File: src/rtl/flow_arb_pkg.sv
// Shared types and sizing helpers for the flow-table memory arbiter.
package flow_arb_pkg;

    typedef enum logic [1:0] {
        IDLE,
        ISSUE,
        WAIT,
        DONE
    } arb_state_t;

    // Watchdog counter width; TIMEOUT_CYC must fit in this many bits.
    localparam int WDOG_W = 16;

    function automatic int arb_idx_w(input int num_req);
        return (num_req < 2) ? 1 : $clog2(num_req);
    endfunction

endpackage

File: src/rtl/flow_mem_arbiter_pick.sv
// Combinational round-robin picker for the flow-table memory arbiter.
// With ARB_CTRL_PRIO_EN defined, requester 0 overrides the round-robin scan.
module rr_arb_pick #(
    parameter int NUM_REQ = 3,
    parameter int IDX_W   = 2
) (
    input  logic [NUM_REQ-1:0] req,
    input  logic [IDX_W-1:0]   ptr,
    output logic [NUM_REQ-1:0] grant,
    output logic [IDX_W-1:0]   idx,
    output logic               any_valid
);

    logic [NUM_REQ-1:0] rr_req;
    logic [IDX_W-1:0]   cand;
    logic [IDX_W-1:0]   rr_idx;
    logic               rr_found;

`ifdef ARB_CTRL_PRIO_EN
    assign rr_req    = req & {{(NUM_REQ-1){1'b1}}, 1'b0};
    assign any_valid = req[0] | rr_found;
`else
    assign rr_req    = req;
    assign any_valid = rr_found;
`endif

    // NOTE: every variable written here gets a default first, otherwise the
    // paths that skip an assignment would infer a latch.
    always_comb begin
        rr_found = 1'b0;
        rr_idx   = '0;
        cand     = '0;
        for (int i = 0; i < NUM_REQ; i++) begin
            cand = IDX_W'((int'(ptr) + i) % NUM_REQ);
            if (!rr_found && rr_req[cand]) begin
                rr_found = 1'b1;
                rr_idx   = cand;
            end
        end
    end

    always_comb begin
        idx   = rr_idx;
`ifdef ARB_CTRL_PRIO_EN
        if (req[0]) idx = '0;
`endif
        grant = '0;
        if (any_valid) grant[idx] = 1'b1;
    end

endmodule

File: src/rtl/flow_mem_arbiter.sv
// Shares the single flow-table memory port among NUM_REQ requesters, one
// transaction in flight, with a watchdog. Option macro: ARB_CTRL_PRIO_EN.
module flow_mem_arbiter
    import flow_arb_pkg::*;
#(
    parameter int NUM_REQ     = 3,
    parameter int ADDR_W      = 32,
    parameter int DATA_W      = 32,
    parameter int TIMEOUT_CYC = 64
) (
    input  logic                      clk,
    input  logic                      rst,
    input  logic [NUM_REQ-1:0]        req_ce_i,
    input  logic [NUM_REQ-1:0]        req_we_i,
    input  logic [NUM_REQ*ADDR_W-1:0] req_addr_i,
    input  logic [NUM_REQ*DATA_W-1:0] req_data_i,
    output logic [DATA_W-1:0]         req_data_o,
    output logic [NUM_REQ-1:0]        req_ready_o,
    output logic                      mem_ce_o,
    output logic                      mem_we_o,
    output logic [ADDR_W-1:0]         mem_addr_o,
    output logic [DATA_W-1:0]         mem_data_o,
    input  logic [DATA_W-1:0]         mem_data_i,
    input  logic                      mem_ack_i,
    output logic                      arb_timeout_o
);

    localparam int IDX_W = arb_idx_w(NUM_REQ);
    localparam logic [WDOG_W-1:0] WDOG_LAST = WDOG_W'(TIMEOUT_CYC - 1);

    arb_state_t          state_q, state_d;
    logic [IDX_W-1:0]    ptr_q, ptr_next;
    logic [IDX_W-1:0]    idx_q;
    logic                we_q;
    logic [WDOG_W-1:0]   wdog_q;

    logic [NUM_REQ-1:0]  pick_grant;
    logic [IDX_W-1:0]    pick_idx;
    logic                pick_valid;
    logic                grant_now, ack_now, timeout_now;

    logic [ADDR_W-1:0]   addr_arr [NUM_REQ];
    logic [DATA_W-1:0]   data_arr [NUM_REQ];

    always_comb begin
        for (int k = 0; k < NUM_REQ; k++) begin
            addr_arr[k] = req_addr_i[k*ADDR_W +: ADDR_W];
            data_arr[k] = req_data_i[k*DATA_W +: DATA_W];
        end
    end

    rr_arb_pick #(
        .NUM_REQ (NUM_REQ),
        .IDX_W   (IDX_W)
    ) u_pick (
        .req       (req_ce_i),
        .ptr       (ptr_q),
        .grant     (pick_grant),
        .idx       (pick_idx),
        .any_valid (pick_valid)
    );

    always_comb begin
        state_d     = state_q;
        grant_now   = 1'b0;
        ack_now     = 1'b0;
        timeout_now = 1'b0;
        unique case (state_q)
            IDLE: begin
                if (pick_valid) begin
                    grant_now = 1'b1;
                    state_d   = ISSUE;
                end
            end
            ISSUE: begin
                // An ack coinciding with the strobe completes the transaction.
                if (mem_ack_i) begin
                    ack_now = 1'b1;
                    state_d = DONE;
                end else begin
                    state_d = WAIT;
                end
            end
            WAIT: begin
                if (mem_ack_i) begin
                    ack_now = 1'b1;
                    state_d = DONE;
                end else if (wdog_q == WDOG_LAST) begin
                    timeout_now = 1'b1;
                    state_d     = DONE;
                end
            end
            DONE:    state_d = IDLE;
            default: state_d = IDLE;
        endcase
    end

`ifdef ARB_CTRL_PRIO_EN
    assign ptr_next = (idx_q == '0) ? ptr_q :
                      (idx_q == IDX_W'(NUM_REQ - 1)) ? '0 : idx_q + 1'b1;
`else
    assign ptr_next = (idx_q == IDX_W'(NUM_REQ - 1)) ? '0 : idx_q + 1'b1;
`endif

    // NOTE: sequential state uses non-blocking assignments so every register
    // samples pre-edge values regardless of statement order.
    always_ff @(posedge clk) begin
        if (!rst) state_q <= IDLE;
        else      state_q <= state_d;
    end

    always_ff @(posedge clk) begin
        if (!rst) begin
            ptr_q         <= '0;
            idx_q         <= '0;
            we_q          <= 1'b0;
            wdog_q        <= '0;
            req_ready_o   <= '1;
            req_data_o    <= '0;
            mem_ce_o      <= 1'b0;
            mem_we_o      <= 1'b0;
            mem_addr_o    <= '0;
            mem_data_o    <= '0;
            arb_timeout_o <= 1'b0;
        end else begin
            mem_ce_o      <= grant_now;
            arb_timeout_o <= timeout_now;

            if (grant_now) begin
                idx_q       <= pick_idx;
                we_q        <= req_we_i[pick_idx];
                mem_we_o    <= req_we_i[pick_idx];
                mem_addr_o  <= addr_arr[pick_idx];
                mem_data_o  <= data_arr[pick_idx];
                req_ready_o <= req_ready_o & ~pick_grant;
            end

            if (state_q == ISSUE)     wdog_q <= '0;
            else if (state_q == WAIT) wdog_q <= wdog_q + 1'b1;

            if (ack_now && !we_q) req_data_o <= mem_data_i;
            if (timeout_now)      req_data_o <= '0;

            if (state_q == DONE) begin
                req_ready_o[idx_q] <= 1'b1;
                ptr_q              <= ptr_next;
            end
        end
    end

endmodule

File: config.mk
export PLATFORM = ihp-sg13g2
export DESIGN_NAME = flow_mem_arbiter
export DESIGN_NICKNAME = d
export VERILOG_FILES = /design/src/rtl/flow_arb_pkg.sv /design/src/rtl/flow_mem_arbiter_pick.sv /design/src/rtl/flow_mem_arbiter.sv
export SDC_FILE = /design/constraint.sdc
export NUM_CORES = 1
export LEC_CHECK = 0
export ABC_AREA = 1
export BUFFER_PORTS_ARGS = -buffer_cell sg13g2_buf_2
export CAP_MARGIN = 40
export CORE_ASPECT_RATIO = 0.9
export CORE_UTILIZATION = 53
export DETAILED_ROUTE_END_ITERATION = 8
export GPL_TIMING_DRIVEN = 0
export PLACE_DENSITY = 0.87
export RECOVER_POWER = 50
export SYNTH_ARGS = -nofsm -noshare
export SYNTH_HDL_FRONTEND = slang
export SYNTH_HIERARCHICAL = 1
export SYNTH_SLANG_ARGS = --single-unit
File: constraint.sdc
create_clock -name clk -period 2.8 [get_ports clk]
set_input_delay 0.42 -clock clk [delete_from_list [all_inputs] [get_ports clk]]
set_output_delay 0.42 -clock clk [all_outputs]
set_load 0.05 [all_outputs]
[Word level (Yosys, flattened, before mapping)]
Cells that the tools add are included.
Storage, ports and cells
  bits in registers: 124
  output and inout port bits: 102
  logic and storage cells: 92
  bits of input ports: 233
Operators by class
  reductions and logical operators: 13
  equality and inequality tests: 7
  bitwise gates (word level): 5
  $add $sub $neg: 4
  mux-type cells: 41
  order comparisons: 8
  div/mod/pow operators: 3
Operator list (number)
  binary-select mux 32 bit (select 2 bit): 2
  two-way mux 32 bit: 4
  modulo 32 x 3 -> 32 bit (second input constant): 2
  modulo 3 x 3 -> 32 bit (second input constant): 1
  two-way mux 1 bit: 17
  adder 16 x 1 -> 16 bit (second input constant): 1
  equality test 16 x 6 -> 1 bit (second input constant): 1
  < comparator 2 x 3 -> 1 bit (second input constant): 5
  two-way mux 2 bit: 7
  two-way mux 3 bit: 4
  binary-select mux 1 bit (select 2 bit): 4
  one-hot mux 2 bit (4 select lines): 1
  equality test 2 bit (second input constant): 3
  OR reduction 2 bit: 3
  logical AND 1 bit: 5
  demux 1 bit (select 2 bit): 2
  >= comparator 2 x 1 -> 1 bit (second input constant): 2
  adder 2 x 1 -> 3 bit (second input constant): 1
  adder 2 x 2 -> 3 bit (second input constant): 1
  AND 3 bit: 1
  >= comparator 3 bit (second input constant): 1
  logical NOT 1 bit: 3
  != test 3 bit (second input constant): 1
  inverter 2 -> 3 bit: 1
  8 further kinds: 8

[Depth between registers and ports, before layout]
Gate-level depths: netlist of run 1.
  word-level depth: 21
  gate-level depth with buffers: 18
  gate-level depth less buffers: 14

[Modules after synthesis]
The synthesis of run 1 kept the hierarchy.
By module, submodules not included
  flow_mem_arbiter: seq. area each 6074.6 um^2, cells an instance 811, area each 11906.1 um^2, instances 1
  rr_arb_pick: seq. area each 0.0 um^2, cells an instance 33, area each 277.6 um^2, instances 1

[Worst setup path after synthesis of run 1]
OpenSTA, ideal clock, no wires.
  path kind: in2reg
  start point: input port req_ce_i[2]
  end point: register mem_addr_o[20]
  arrival: 1.672 ns
  required time: 2.674 ns
  setup slack: 1.002 ns
  buffers on the path: 4
  stages: 16
  library setup time: 0.126 ns
  cells stage by stage: nor2b_1 > nor2_1 > nand2_2 > nor2_2 > nand3_1 > nand2_1 > buf_1 > buf_1 > inv_1 > nor2_1 > buf_1 > inv_1 > buf_1 > nor2b_1 > o21ai_1 > a21oi_1
Between the ends
  cells in the longest elaborated chain, start to end: 13
  elaborated cells on any way between the ends: 22
  those cells by class: mux (17); bitwise (1); reduce/logical (4)
Ends and longest elaborated chain
  from (decl): line flow_mem_arbiter.sv:13  | input logic [NUM_REQ-1:0] req_ce_i,
  binary-select mux 1 bit (select 2 bit): line flow_mem_arbiter_pick.sv:35  | if (!rr_found && rr_req[cand]) begin
  two-way mux 1 bit (implied by the code): line flow_mem_arbiter_pick.sv:35
  two-way mux 1 bit: line flow_mem_arbiter_pick.sv:35
  logical NOT 1 bit: line flow_mem_arbiter_pick.sv:35
  logical AND 1 bit: line flow_mem_arbiter_pick.sv:35
  two-way mux 1 bit: line flow_mem_arbiter_pick.sv:35
  logical NOT 1 bit: line flow_mem_arbiter_pick.sv:35
  logical AND 1 bit: line flow_mem_arbiter_pick.sv:35
  two-way mux 2 bit (*): line flow_mem_arbiter_pick.sv:35
  via pick_idx[1]: line flow_mem_arbiter.sv:38  | logic [IDX_W-1:0] pick_idx;
  inverter 2 -> 3 bit (implied by the code) (*): line flow_mem_arbiter.sv:133  | mem_addr_o <= addr_arr[pick_idx];
  binary-select mux 32 bit (select 2 bit) (*): line flow_mem_arbiter.sv:133
  two-way mux 32 bit (implied by the code) (*) (2 in a row): line flow_mem_arbiter.sv:133
  to (signal assigned): line flow_mem_arbiter.sv:133
  to (decl): line flow_mem_arbiter.sv:21  | output logic [ADDR_W-1:0] mem_addr_o,
Mark *: on every way through the listed nets, which the timed path passes. The rest lies on a longest branch. The select of a mux whose other input is x is not followed.
A chain may end at the register's enable or synchronous reset.

[Final worst setup path of run 1]
  start point: register ptr_q[1]
  end point: register we_q
Between the ends
  cells in the longest elaborated chain, start to end: 12
  elaborated cells on any way between the ends: 25
  those cells by class: add/sub (2); div (3); mux (16); reduce/logical (4)
Ends and longest elaborated chain
  from (decl): line flow_mem_arbiter.sv:32  | logic [IDX_W-1:0] ptr_q, ptr_next;
  from (signal assigned): line flow_mem_arbiter.sv:146  | ptr_q <= ptr_next;
  parallel branches: the longest is 9 deep, another holds modulo 32 x 3 -> 32 bit
  two-way mux 2 bit (*): line flow_mem_arbiter_pick.sv:35
  via pick_idx[1]: line flow_mem_arbiter.sv:38
  binary-select mux 1 bit (select 2 bit) (*): line flow_mem_arbiter.sv:131  | we_q <= req_we_i[pick_idx];
  two-way mux 1 bit (implied by the code) (*): line flow_mem_arbiter.sv:131
  to (signal assigned): line flow_mem_arbiter.sv:131
  to (decl): line flow_mem_arbiter.sv:34  | logic we_q;
Mark *: on every way through the listed nets, which the timed path passes. The select of a mux whose other input is x is not followed.

==> results of run 1 <==
==> cell usage in the layout, fill, tap and decap left out <==
master | synthesis | final
sg13g2_a21oi_1 | 153 | 153
sg13g2_a22oi_1 | 1 | 1
sg13g2_and2_1 | 3 | 3
sg13g2_buf_1 | 65 | 226
sg13g2_buf_16 | 0 | 16
sg13g2_buf_2 | 0 | 231
sg13g2_buf_8 | 0 | 33
sg13g2_dfrbpq_1 | 124 | 124
sg13g2_inv_1 | 28 | 32
sg13g2_inv_4 | 1 | 1
sg13g2_inv_8 | 1 | 1
sg13g2_nand2_1 | 105 | 106
sg13g2_nand2_2 | 2 | 1
sg13g2_nand2b_1 | 117 | 117
sg13g2_nand3_1 | 64 | 64
sg13g2_nand3b_1 | 1 | 1
sg13g2_nand4_1 | 3 | 3
sg13g2_nor2_1 | 39 | 41
sg13g2_nor2_2 | 3 | 1
sg13g2_nor2b_1 | 20 | 20
sg13g2_nor2b_2 | 1 | 1
sg13g2_nor3_1 | 21 | 21
sg13g2_nor3_2 | 2 | 2
sg13g2_nor4_1 | 3 | 3
sg13g2_o21ai_1 | 85 | 85
sg13g2_tiehi | 1 | 124
sg13g2_xnor2_1 | 1 | 1
==> stage by stage <==
stage | hold slack, ns | setup slack [ns] | std cells | cell area (um2)
floorplan | 0.2724 | 1.002 | 967 | 13080
CTS | 0.2156 | 0.4586 | 1412 | 18050
global placement | 0.2876 | 0.4811 | 1300 | 16100
finish | 0.2356 | 0.4047 | 1412 | 17860
global route | 0.2120 | 0.1527 | 1412 | 17860
detailed placement | 0.2943 | 0.3390 | 1359 | 16530
==> area by class of cell <==
type,instances,area (um2),area share (%)
inverter,30,181.4,1.016
tie,124,899.9,5.040
buffer,65,471.7,2.642
sequential,124,6075,34.02
clock buffer,49,1504,8.424
clock inverter,4,21.77,0.1219
timing repair buffer,392,3264,18.28
multi-input combinational,624,5438,30.45
==> worst max-delay path: cells and delay by family (launching register included) <==
kind | cells | cell delay (ns)
buffers and inverters | 9 | 1.16
and+or+nand+nor | 8 | 0.69
DFF | 1 | 0.24
AOI/OAI and AO/OA | 2 | 0.17
==> routing by layer <==
metal   track usage (%)  vias up
Metal5           0.1585        -
Metal4           0.8146       10
Metal3            22.14      339
Metal2            37.42     3570
Metal1                -     3933
==> flip-flops by register name, indices dropped and copies added, names as in the netlist <==
register,flops
arb_timeout_o,1
idx_q,2
mem_addr_o,32
mem_ce_o,1
mem_data_o,32
ptr_q,2
req_data_o,32
req_ready_o,3
state_q,2
wdog_q,16
we_q,1
==> kinds of logic (layout without fill, tap and decap cells) <==
kind of cell	count (synthesis)	after routing
flip-flops	124	124
XOR/XNOR	1	1
AND/OR/NAND/NOR	384	384
buffers and inverters	95	540
other	1	124
AO/OA/AOI/OAI	239	239
==> Yosys cell counts, drive strengths merged <==
cell type / number / area (um2)
nor3: 23 / 223.2
dfrbpq: 124 / 6075
nor4: 3 / 32.66
xnor2: 1 / 14.52
nor2: 42 / 315.7
nor2b: 21 / 194.1
a21oi: 153 / 1388
and2: 3 / 27.22
tiehi: 1 / 7.258
nand3: 64 / 580.6
nand3b: 1 / 12.70
a22oi: 1 / 10.85
nand4: 3 / 32.66
inv: 30 / 181.4
o21ai: 85 / 771.1
nand2: 107 / 783.8
buf: 65 / 471.7
nand2b: 117 / 1061
==> worst paths after layout <==
check	endpoint	slack (ns)	cells after the start
worst max-delay path	we_q	0.40	19
worst min-delay path	req_data_o[9]	0.24	3
worst max register to register	we_q	0.40	19
worst min register to register	req_data_o[7]	0.30	2
==> power breakdown <==
part / total (uW) / internal (uW) / switching (uW)
Clock: 2380 / 1690 / 683
Sequential: 2740 / 2670 / 73.4
Combinational: 1240 / 375 / 866
==> parameters.txt, run 1 <==
Parameter                              Value

Setup path
  Critical Path Start Type ... register
  Worst R2R Start ... ptr_q[1]
  Stage delay of the slowest cell on the critical path ... 0.24 ns
  Path type of the worst setup path ... reg2reg
  Element type at the critical path end ... register
  Beginning of the critical path ... ptr_q[1]
  CP Data Arrival Time ... around 2.6 ns
  Most used cell, CP ... sg13g2_buf_1
  Required @ worst endpoint ... 3.03 ns
  Cell with the largest stage delay on the worst path ... sg13g2_dfrbpq_1
  Maximum fanout along the worst path ... 8
  CP Cell Sequence ... inv_4, nand2_1, inv_1, nand2_1, nand3_1, nor2_1, nand3_1, nand2_1, buf_1, buf_1, inv_1, nor2_1, buf_1, inv_1, buf_1, buf_1, nor2b_1, o21ai_1, a21oi_1

Synthesis
  Number of synthesized register bits ... 124
  Sequential area share after synthesis ... between 40% and 50%
  Synthesized-area fraction occupied by and/or/nand/nor cells ... 26.79%
  Dominant combinational cell family by area after synthesis ... simple AND/OR/NAND/NOR gates
  Distinct cell type count after synthesis ... 24
  Proportion of synthesized area in mux cells ... 0%
  Yosys synthesis warning count ... 4
  XOR/XNOR share of the synthesized area ... less than 1%
  Syn Area/Cell ... around 14 um2
  Cells after Synth ... 844
  Post-Syn Area ... 12180 um2
  Fraction of the mapped netlist area in compound gates ... 17.81%

STA
  Minimum clock period after layout ... 2.395 ns
  Highest Clock Rate ... ~420 MHz
  Final setup violating endpoints ... 0
  Number of hold violations in the final report ... 0
  Transition time at the pin with the least slew margin ... 0.2772 ns
  Worst max-slew margin expressed relative to the limit ... 88.94%
  Pins over their fanout limit ... 1
  Share of the clock period used by the worst path after layout ... between 80% and 90%
  Worst setup skew after layout ... 0.006674 ns
  Unrepaired setup endpoints after global routing ... no
  Number of slew-limit violations in the final report ... 0
  Setup total negative slack ... 0 ns

Pwr
  Peak supply drop ... 5.950 mV
  Pwr dens ... roughly 360 nW/um2
  Leakage Power ... between 0.3 and 0.4 uW
  Sum of internal, switching and leakage power ... roughly 6400 uW

Outcome
  Failing checks ... fanout limit
  Status ... finished, violations left

Placement
  HPWL after detailed placement ... 30640 um
  Final Wtd Congestion ... 0.6013
  Port buffer count ... roughly 330

Hold path
  Hold Path Origin ... mem_data_i[9]
  Worst min-delay path class ... in2reg

Drt
  Antenna violation net count after detailed routing ... 0
  Top routing layer in use ... Metal5
  Detailed-routing wirelength on Metal2 ... 19230 um
  Aggregate routed wire length ... 38430 um
  Drt pass-1 iters ... 4
  Via-to-Cell Ratio ... 5.561
  Vias ... 7852
  Wirelength per Cell ... between 20 and 30 um
  DR WL Metal4 ... roughly 2400 um
  Sum of Metal3 wire segment lengths after detailed routing ... 16660 um
  Initial DRC Count ... 562
  Number of design rule violations left after detail routing ... 0

Clock tree
  CTS tree ... done
  Count of buffers added by post-CTS timing repair for setup ... 0
  H-tree Lvls ... 5
  Clock latency reported for the late side of the worst-skew pair ... 0.37 ns
  CTS resizes ... 0
  Clock Tree Buf Depth ... 3
  Clock transition at the registers of the reported paths ... 0.02 ns
  Inserted Clock Buffers ... 49
  Clock Tree Root ... sg13g2_buf_8
  Clock Sink Count ... 124
  Hold buffer count at CTS ... 0

Global routing
  Largest net degree at the start of global routing ... 17
  Overall Global Routing Usage ... 14.61%
  GRT overflow ... 0
  First-pass GRT wire length ... 57300 um
  Initial antenna violation count ... 0
  Number of global-route vias before repair ... 7968

Cells and area
  Fraction of final layout cells sized beyond drive strength 1 ... roughly a fifth
  Final layout net count ... 1643
  Final core area utilization ... 80.11%
  Number of fill cells ... 996
  Layout area overhead ... 46.55%
  Antenna Cells ... 0

Floorplanning
  Initial cell density of the core ... a little over half
  Standard-cell row count ... 37
  I/O pin count ... 335
  Die span in y ... 178.8 um
  Die outline width ... 194.8 um
  Die footprint ... 34840 um2
  Number of well-tap cells placed ... 0
  Area of the placeable core ... 22290 um2

Job
  Max-cap violations ... 0
(Power assumes the default switching activity.)
==> run 2, diff against run 1 <==
--- a/config.mk
+++ b/config.mk
@@ -11,6 +11,6 @@
 export CORE_ASPECT_RATIO = 0.9
-export CORE_UTILIZATION = 53
+export CORE_UTILIZATION = 49
 export DETAILED_ROUTE_END_ITERATION = 8
 export GPL_TIMING_DRIVEN = 0
-export PLACE_DENSITY = 0.87
+export PLACE_DENSITY = 0.81
 export RECOVER_POWER = 50
==> constraint.sdc (replaced) <==
create_clock -name clk -period 2.7 [get_ports clk]
set_input_delay 0.405 -clock clk [delete_from_list [all_inputs] [get_ports clk]]
set_output_delay 0.405 -clock clk [all_outputs]
set_load 0.02 [all_outputs]
==> run 2 against run 1 <==
The flow still finishes with violations (fanout limit). Critical path depth fell by 2. Sequential power rose by 4%. Die area rose by 6.6%. Worst setup slack got worse by 0.099 ns. Critical path type unchanged. Largest power group unchanged.
==> parameters.txt, run 2 (same netlist as run 1, synthesis figures left out) <==
Parameter                              Value

Cells and area
  Reg area ... 6075 um2 (unchanged)
  Most frequent cells in the layout ... sg13g2_buf_2 (231), sg13g2_buf_1 (226), sg13g2_a21oi_1 (153), sg13g2_dfrbpq_1 (124), sg13g2_tiehi (124)
  Area of the multi-input gates ... 5441 um2 (about the same)
  Number of fill cells ... 1234 (+24%)
  Fraction of final layout cells sized beyond drive strength 1 ... 20.40% (+0.071 points)
  Layout area overhead ... 46.58% (about the same)
  Antenna Cells ... 0 (unchanged)
  Leading cell type in the layout, fill and taps excluded ... sg13g2_buf_2
  Final layout net count ... 1643 (unchanged)
  Largest registers ... mem_addr_o: 32 flops, mem_data_o: 32 flops, req_data_o: 32 flops

Job
  Max-cap violations ... 0 (unchanged)

Drt
  Detailed-routing wirelength on Metal2 ... 18550 um (-3.5%)
  Aggregate routed wire length ... 37010 um (-3.7%)
  Drt pass-1 iters ... 4 (unchanged)
  Wirelength per Cell ... 26.21 um (-3.7%)
  Sum of Metal3 wire segment lengths after detailed routing ... 17080 um (+2.5%)
  Via-to-Cell Ratio ... 5.395 (-3.0%)
  Antenna violation net count after detailed routing ... 0 (unchanged)
  Number of design rule violations left after detail routing ... 0 (unchanged)
  DR WL Metal4 ... 1384 um (-42%)
  Vias ... 7618 (-3.0%)
  Initial DRC Count ... 340 (-40%)

Global routing
  Largest net degree at the start of global routing ... 17 (unchanged)
  Overall Global Routing Usage ... 12.90% (-1.7 points)
  Initial antenna violation count ... 0 (unchanged)
  First-pass GRT wire length ... 53800 um (-6.1%)
  Number of global-route vias before repair ... 7750 (-2.7%)
  GRT overflow ... 0 (unchanged)

Pwr
  Share of total power in the clock network ... 38.7% (+1.3 points)
  Internal portion of total power ... 4915 uW (+3.7%)
  Sw power ... 1451 uW (-11%)
  Fraction of power spent switching nets ... 22.79% (-2.7 points)
  Portion of total power attributed to sequential cells ... 44.6% (+1.5 points)
  Power share of the combinational group ... 16.7% (-2.8 points)
  Leakage Power ... 0.5204 uW (+31%)
  Pwr dens ... 356.5 nW/um2 (about the same)
  Peak supply drop ... 11.09 mV (+86%)

Clock tree
  H-tree Lvls ... 5 (unchanged)
  Clock Sink Count ... 124 (unchanged)
  Clock Tree Root ... sg13g2_buf_8
  CTS resizes ... 0 (unchanged)
  Hold buffer count at CTS ... 0 (unchanged)
  Inserted Clock Buffers ... 49 (unchanged)
  Clock transition at the registers of the reported paths ... 0.02 ns (about the same)
  Count of buffers added by post-CTS timing repair for setup ... 0 (unchanged)
  CTS tree ... done
  Clock Tree Buf Depth ... 3 (unchanged)
  Clock latency reported for the late side of the worst-skew pair ... 0.36 ns (about the same)

STA
  Final setup violating endpoints ... 0 (unchanged)
  Unrepaired setup endpoints after global routing ... no
  Worst setup skew after layout ... 0.004508 ns (-0.002166 ns)
  Minimum clock period after layout ... 2.394 ns (-0.001340 ns)
  Number of hold violations in the final report ... 0 (unchanged)
  Transition time at the pin with the least slew margin ... 0.2411 ns (-0.03615 ns)
  Worst hold margin ... 0.2179 ns (-0.01766 ns)
  Worst max-slew margin expressed relative to the limit ... 90.39% (+1.4 points)
  Number of slew-limit violations in the final report ... 0 (unchanged)
  Setup total negative slack ... 0 ns (unchanged)
  Pins over their fanout limit ... 1 (unchanged)
  Share of the clock period used by the worst path after layout ... 88.66% (+3.1 points)
  Highest Clock Rate ... 417.7 MHz (about the same)

Floorplanning
  Die span in y ... 184.6 um (+3.2%)
  Die outline width ... 201.2 um (+3.3%)
  Initial cell density of the core ... 49.91% (-4.8 points)
  I/O pin count ... 335 (unchanged)
  Number of well-tap cells placed ... 0 (unchanged)
  Standard-cell row count ... 39 (+5.4%)
  Die footprint ... 37140 um2 (+6.6%)
  Area of the placeable core ... 24410 um2 (+9.5%)

Setup path
  Stage delay of the slowest cell on the critical path ... 0.23 ns (about the same)
  Top delay family on crit path ... buffers and inverters
  Path type of the worst setup path ... reg2reg
  Required @ worst endpoint ... 2.93 ns (-0.10 ns)
  Buffers plus inverters on the worst setup path ... 7 (-2)
  Critical Path Start Type ... register
  CP Data Arrival Time ... 2.63 ns (about the same)
  Most used cell, CP ... sg13g2_buf_1
  Cell with the largest stage delay on the worst path ... sg13g2_dfrbpq_1
  Element type at the critical path end ... register
  CP Cell Sequence ... xnor2_1, nand2_1, nand3_1, nor2_1, nand3_1, nand2_1, buf_1, buf_1, inv_1, nor2_1, buf_1, inv_1, buf_1, buf_1, nor2b_1, o21ai_1, a21oi_1
  Maximum fanout along the worst path ... 8 (unchanged)

Placement
  Port buffer count ... 333 (unchanged)
  Final Wtd Congestion ... 0.5902 (-1.8%)
  HPWL after detailed placement ... 30630 um (about the same)

Outcome
  Status ... finished, violations left
  Failing checks ... fanout limit

Hold path
  Worst min-delay path class ... in2reg
run 2: changes by cell type in the layout (fill, tap and decap cells not counted):
cell            previous run  this run
sg13g2_nand2_1           106       105
sg13g2_nand2_2             1         2
run 2: per-layer routing:
| metal | part of all wire (%) | vias up | track usage (%) |
|---|---|---|---|
| Metal1 | - | 3946 | - |
| Metal2 | 50 | 3455 | 31.09 |
| Metal3 | 46 | 217 | 21.40 |
| Metal4 | 3.7 | 0 | 0 |
| Metal5 | 0 | - | 0 |
run 2: final cells by class:
cell class / instances / area share [%]
clock inverter: 4 / 0.1219
inverter: 30 / 1.016
buffer: 65 / 2.641
tie: 124 / 5.039
multi-input combinational: 624 / 30.47
timing repair buffer: 392 / 18.28
clock buffer: 49 / 8.422
sequential: 124 / 34.01
run 2: power by group through the flow:
stage | Combinational, uW | Sequential, uW | Clock, uW
floorplan | 474 | 2960 | 0
global placement | 1010 | 2850 | 0
detailed placement | 1090 | 2860 | 0
CTS | 1100 | 2840 | 2480
global route | 1170 | 2860 | 2570
finish | 1060 | 2840 | 2460
run 2: final timing paths:
check | startpoint | endpoint | slack, ns | depth (start not counted)
worst max-delay path | ptr_q[1] | mem_addr_o[28] | 0.31 | 17
worst min-delay path | mem_data_i[11] | req_data_o[11] | 0.22 | 3
worst max register to register | ptr_q[1] | mem_addr_o[28] | 0.31 | 17
worst min register to register | req_data_o[12] | req_data_o[12] | 0.30 | 2
run 2: through the flow:
stage          setup slack, ns  std cells  cell area, um2  util (%)  total power [uW]
2_1_floorplan           0.9170        967           13080         -              3438
3_3_place_gp            0.3738       1300           16100     65.94              3864
3_5_place_dp            0.2055       1359           16530     67.69              3950
4_1_cts                 0.3393       1412           18050     73.94              6416
5_1_grt                0.07697       1412           17860     73.16              6593
6_report                0.3061       1412           17860     73.16              6367
run 2: worst register-to-register path, delay by kind of cell, from the launching register on:
kind            cells  stage delay [ns]
flops               1             0.23
simple gates        7             0.61
buf+inv             7             1.09
xor+xnor            1             0.16
compound gates      2             0.18
==> run 3, diff against run 2 <==
Settings changed: PLACE_DENSITY 0.81 to 0.82.
==> run 3 against run 2 <==
The flow still finishes with violations (fanout limit). Count of clock-buffer cells in the layout is the same. Routed wire length shrank 1.3%. Non-clock buffer count unchanged. Highest routed layer is now Metal5.
==> parameters.txt, run 3 (same netlist as run 1, synthesis figures left out) <==
Parameter                              Value

Setup path
  Path type of the worst setup path ... reg2reg
  Beginning of the critical path ... ptr_q[1]
  Element type at the critical path end ... register
  Maximum fanout along the worst path ... 8 (unchanged)
  Worst R2R Start ... ptr_q[1]
  CP Data Arrival Time ... 2.57 ns (-0.06 ns)
  Required @ worst endpoint ... 2.94 ns (about the same)
  Critical Path Start Type ... register

Cells and area
  Final layout net count ... 1643 (unchanged)
  Number of fill cells ... 1214 (-1.6%)
  Most frequent cells in the layout ... sg13g2_buf_2 (231), sg13g2_buf_1 (226), sg13g2_a21oi_1 (153), sg13g2_dfrbpq_1 (124), sg13g2_tiehi (124)
  Leading cell type in the layout, fill and taps excluded ... sg13g2_buf_2
  Layout area overhead ... 46.58% (unchanged)
  Antenna Cells ... 0 (unchanged)
  Cell area after layout ... 17860 um2 (unchanged)
  Largest registers ... mem_addr_o: 32 flops, mem_data_o: 32 flops, req_data_o: 32 flops
  Final core area utilization ... 73.16% (unchanged)
  Fraction of final layout cells sized beyond drive strength 1 ... 20.40% (unchanged)

Floorplanning
  Area of the placeable core ... 24410 um2 (unchanged)
  Standard-cell row count ... 39 (unchanged)
  Initial cell density of the core ... 49.91% (unchanged)
  Die outline width ... 201.2 um (unchanged)
  Die footprint ... 37140 um2 (unchanged)
  Number of well-tap cells placed ... 0 (unchanged)
  I/O pin count ... 335 (unchanged)
  Die span in y ... 184.6 um (unchanged)

Clock tree
  CTS tree ... done
  Clock Sink Count ... 124 (unchanged)
  H-tree Lvls ... 5 (unchanged)
  Clock Tree Buf Depth ... 3 (unchanged)
  CTS resizes ... 0 (unchanged)
  Count of buffers added by post-CTS timing repair for setup ... 0 (unchanged)
  Clock latency reported for the late side of the worst-skew pair ... 0.37 ns (about the same)
  Inserted Clock Buffers ... 49 (unchanged)
  Clock Tree Root ... sg13g2_buf_8
  Hold buffer count at CTS ... 0 (unchanged)
  Clock transition at the registers of the reported paths ... 0.02 ns (about the same)

Placement
  Final Wtd Congestion ... 0.5904 (about the same)
  Placed inst area ... 16530 um2 (unchanged)
  HPWL after detailed placement ... 29890 um (-2.4%)
  Port buffer count ... 333 (unchanged)

Drt
  Vias ... 7625 (+0.092%)
  Initial DRC Count ... 439 (+29%)
  Via-to-Cell Ratio ... 5.400 (about the same)
  Number of design rule violations left after detail routing ... 0 (unchanged)
  Wirelength per Cell ... 25.87 um (-1.3%)
  Aggregate routed wire length ... 36520 um (-1.3%)
  Antenna violation net count after detailed routing ... 0 (unchanged)
  Drt pass-1 iters ... 5 (+1)

Pwr
  Leakage Power ... 0.5232 uW (+0.53%)
  Sum of internal, switching and leakage power ... 6363 uW (about the same)
  Peak supply drop ... 6.743 mV (-39%)
  Pwr dens ... 356.3 nW/um2 (about the same)

STA
  Highest Clock Rate ... 429.0 MHz (+2.7%)
  Pins over their fanout limit ... 1 (unchanged)
  Minimum clock period after layout ... 2.331 ns (-0.06275 ns)
  Number of hold violations in the final report ... 0 (unchanged)
  Worst max-slew margin expressed relative to the limit ... 89.44% (-0.94 points)
  Share of the clock period used by the worst path after layout ... 86.34% (-2.3 points)
  Number of slew-limit violations in the final report ... 0 (unchanged)
  Setup total negative slack ... 0 ns (unchanged)
  Unrepaired setup endpoints after global routing ... no
  Final setup violating endpoints ... 0 (unchanged)
  Transition time at the pin with the least slew margin ... 0.2647 ns (+0.02365 ns)
  Worst hold margin ... 0.2207 ns (+0.002805 ns)
  Worst setup skew after layout ... 0.008329 ns (+0.003821 ns)

Global routing
  Overall Global Routing Usage ... 12.75% (-0.15 points)
  GRT overflow ... 0 (unchanged)
  Number of global-route vias before repair ... 7817 (+0.86%)
  First-pass GRT wire length ... 53690 um (-0.20%)
  Initial antenna violation count ... 0 (unchanged)
  Largest net degree at the start of global routing ... 17 (unchanged)

Outcome
  Status ... finished, violations left
  Failing checks ... fanout limit

Hold path
  Worst min-delay path class ... in2reg
  Hold Path Origin ... mem_data_i[31]

Job
  Max-cap violations ... 0 (unchanged)
run 3: cell counts in the layout (fill, tap and decap cells not counted):
No cell type changed its count.
run 3: final cells by class:
type | count | area (um2) | share of cell area [%]
multi-input combinational | 624 | 5441 | 30.47
timing repair buffer | 392 | 3264 | 18.28
sequential | 124 | 6075 | 34.01
clock inverter | 4 | 21.77 | 0.1219
inverter | 30 | 181.4 | 1.016
tie | 124 | 899.9 | 5.039
buffer | 65 | 471.7 | 2.641
clock buffer | 49 | 1504 | 8.422
run 3: layer usage:
metal	GRT usage [%]	routed length (um)	up-vias
Metal5	0	26	-
Metal4	0.1914	1209	4
Metal3	20.80	16420	209
Metal2	30.99	18860	3474
Metal1	-	-	3938
run 3: through the flow:
step	setup WS [ns]	instances
after detailed placement	0.2651	1359
after global placement	0.3658	1300
after global routing	0.09750	1412
after CTS	0.4054	1412
after floorplan	0.9170	967
final	0.3688	1412
run 3: worst paths after layout:
check	slack, ns	cells after the start	end
hold reg to reg	0.29	2	req_data_o[31]
hold / removal	0.22	3	req_data_o[31]
setup / recovery	0.37	17	mem_addr_o[21]
setup reg to reg	0.37	17	mem_addr_o[21]
run 3: where the power goes:
part / switching, uW / internal [uW]
Sequential: 72.8 / 2770
Combinational: 669 / 389
Clock: 705 / 1760
run 3: worst max-delay path, stage by stage (launching register included):
cell and delay [ns]:
sg13g2_dfrbpq_1 0.23, sg13g2_xnor2_1 0.16, sg13g2_nand2_1 0.07, sg13g2_nand3_1 0.08, sg13g2_nor2_1 0.13, sg13g2_nand3_1 0.10, sg13g2_nand2_1 0.08, sg13g2_buf_1 0.08
sg13g2_buf_1 0.18, sg13g2_inv_1 0.19, sg13g2_nor2_1 0.08, sg13g2_buf_1 0.17, sg13g2_inv_1 0.15, sg13g2_buf_1 0.12, sg13g2_buf_1 0.15, sg13g2_nor2b_1 0.08
sg13g2_o21ai_1 0.09, sg13g2_a21oi_1 0.07
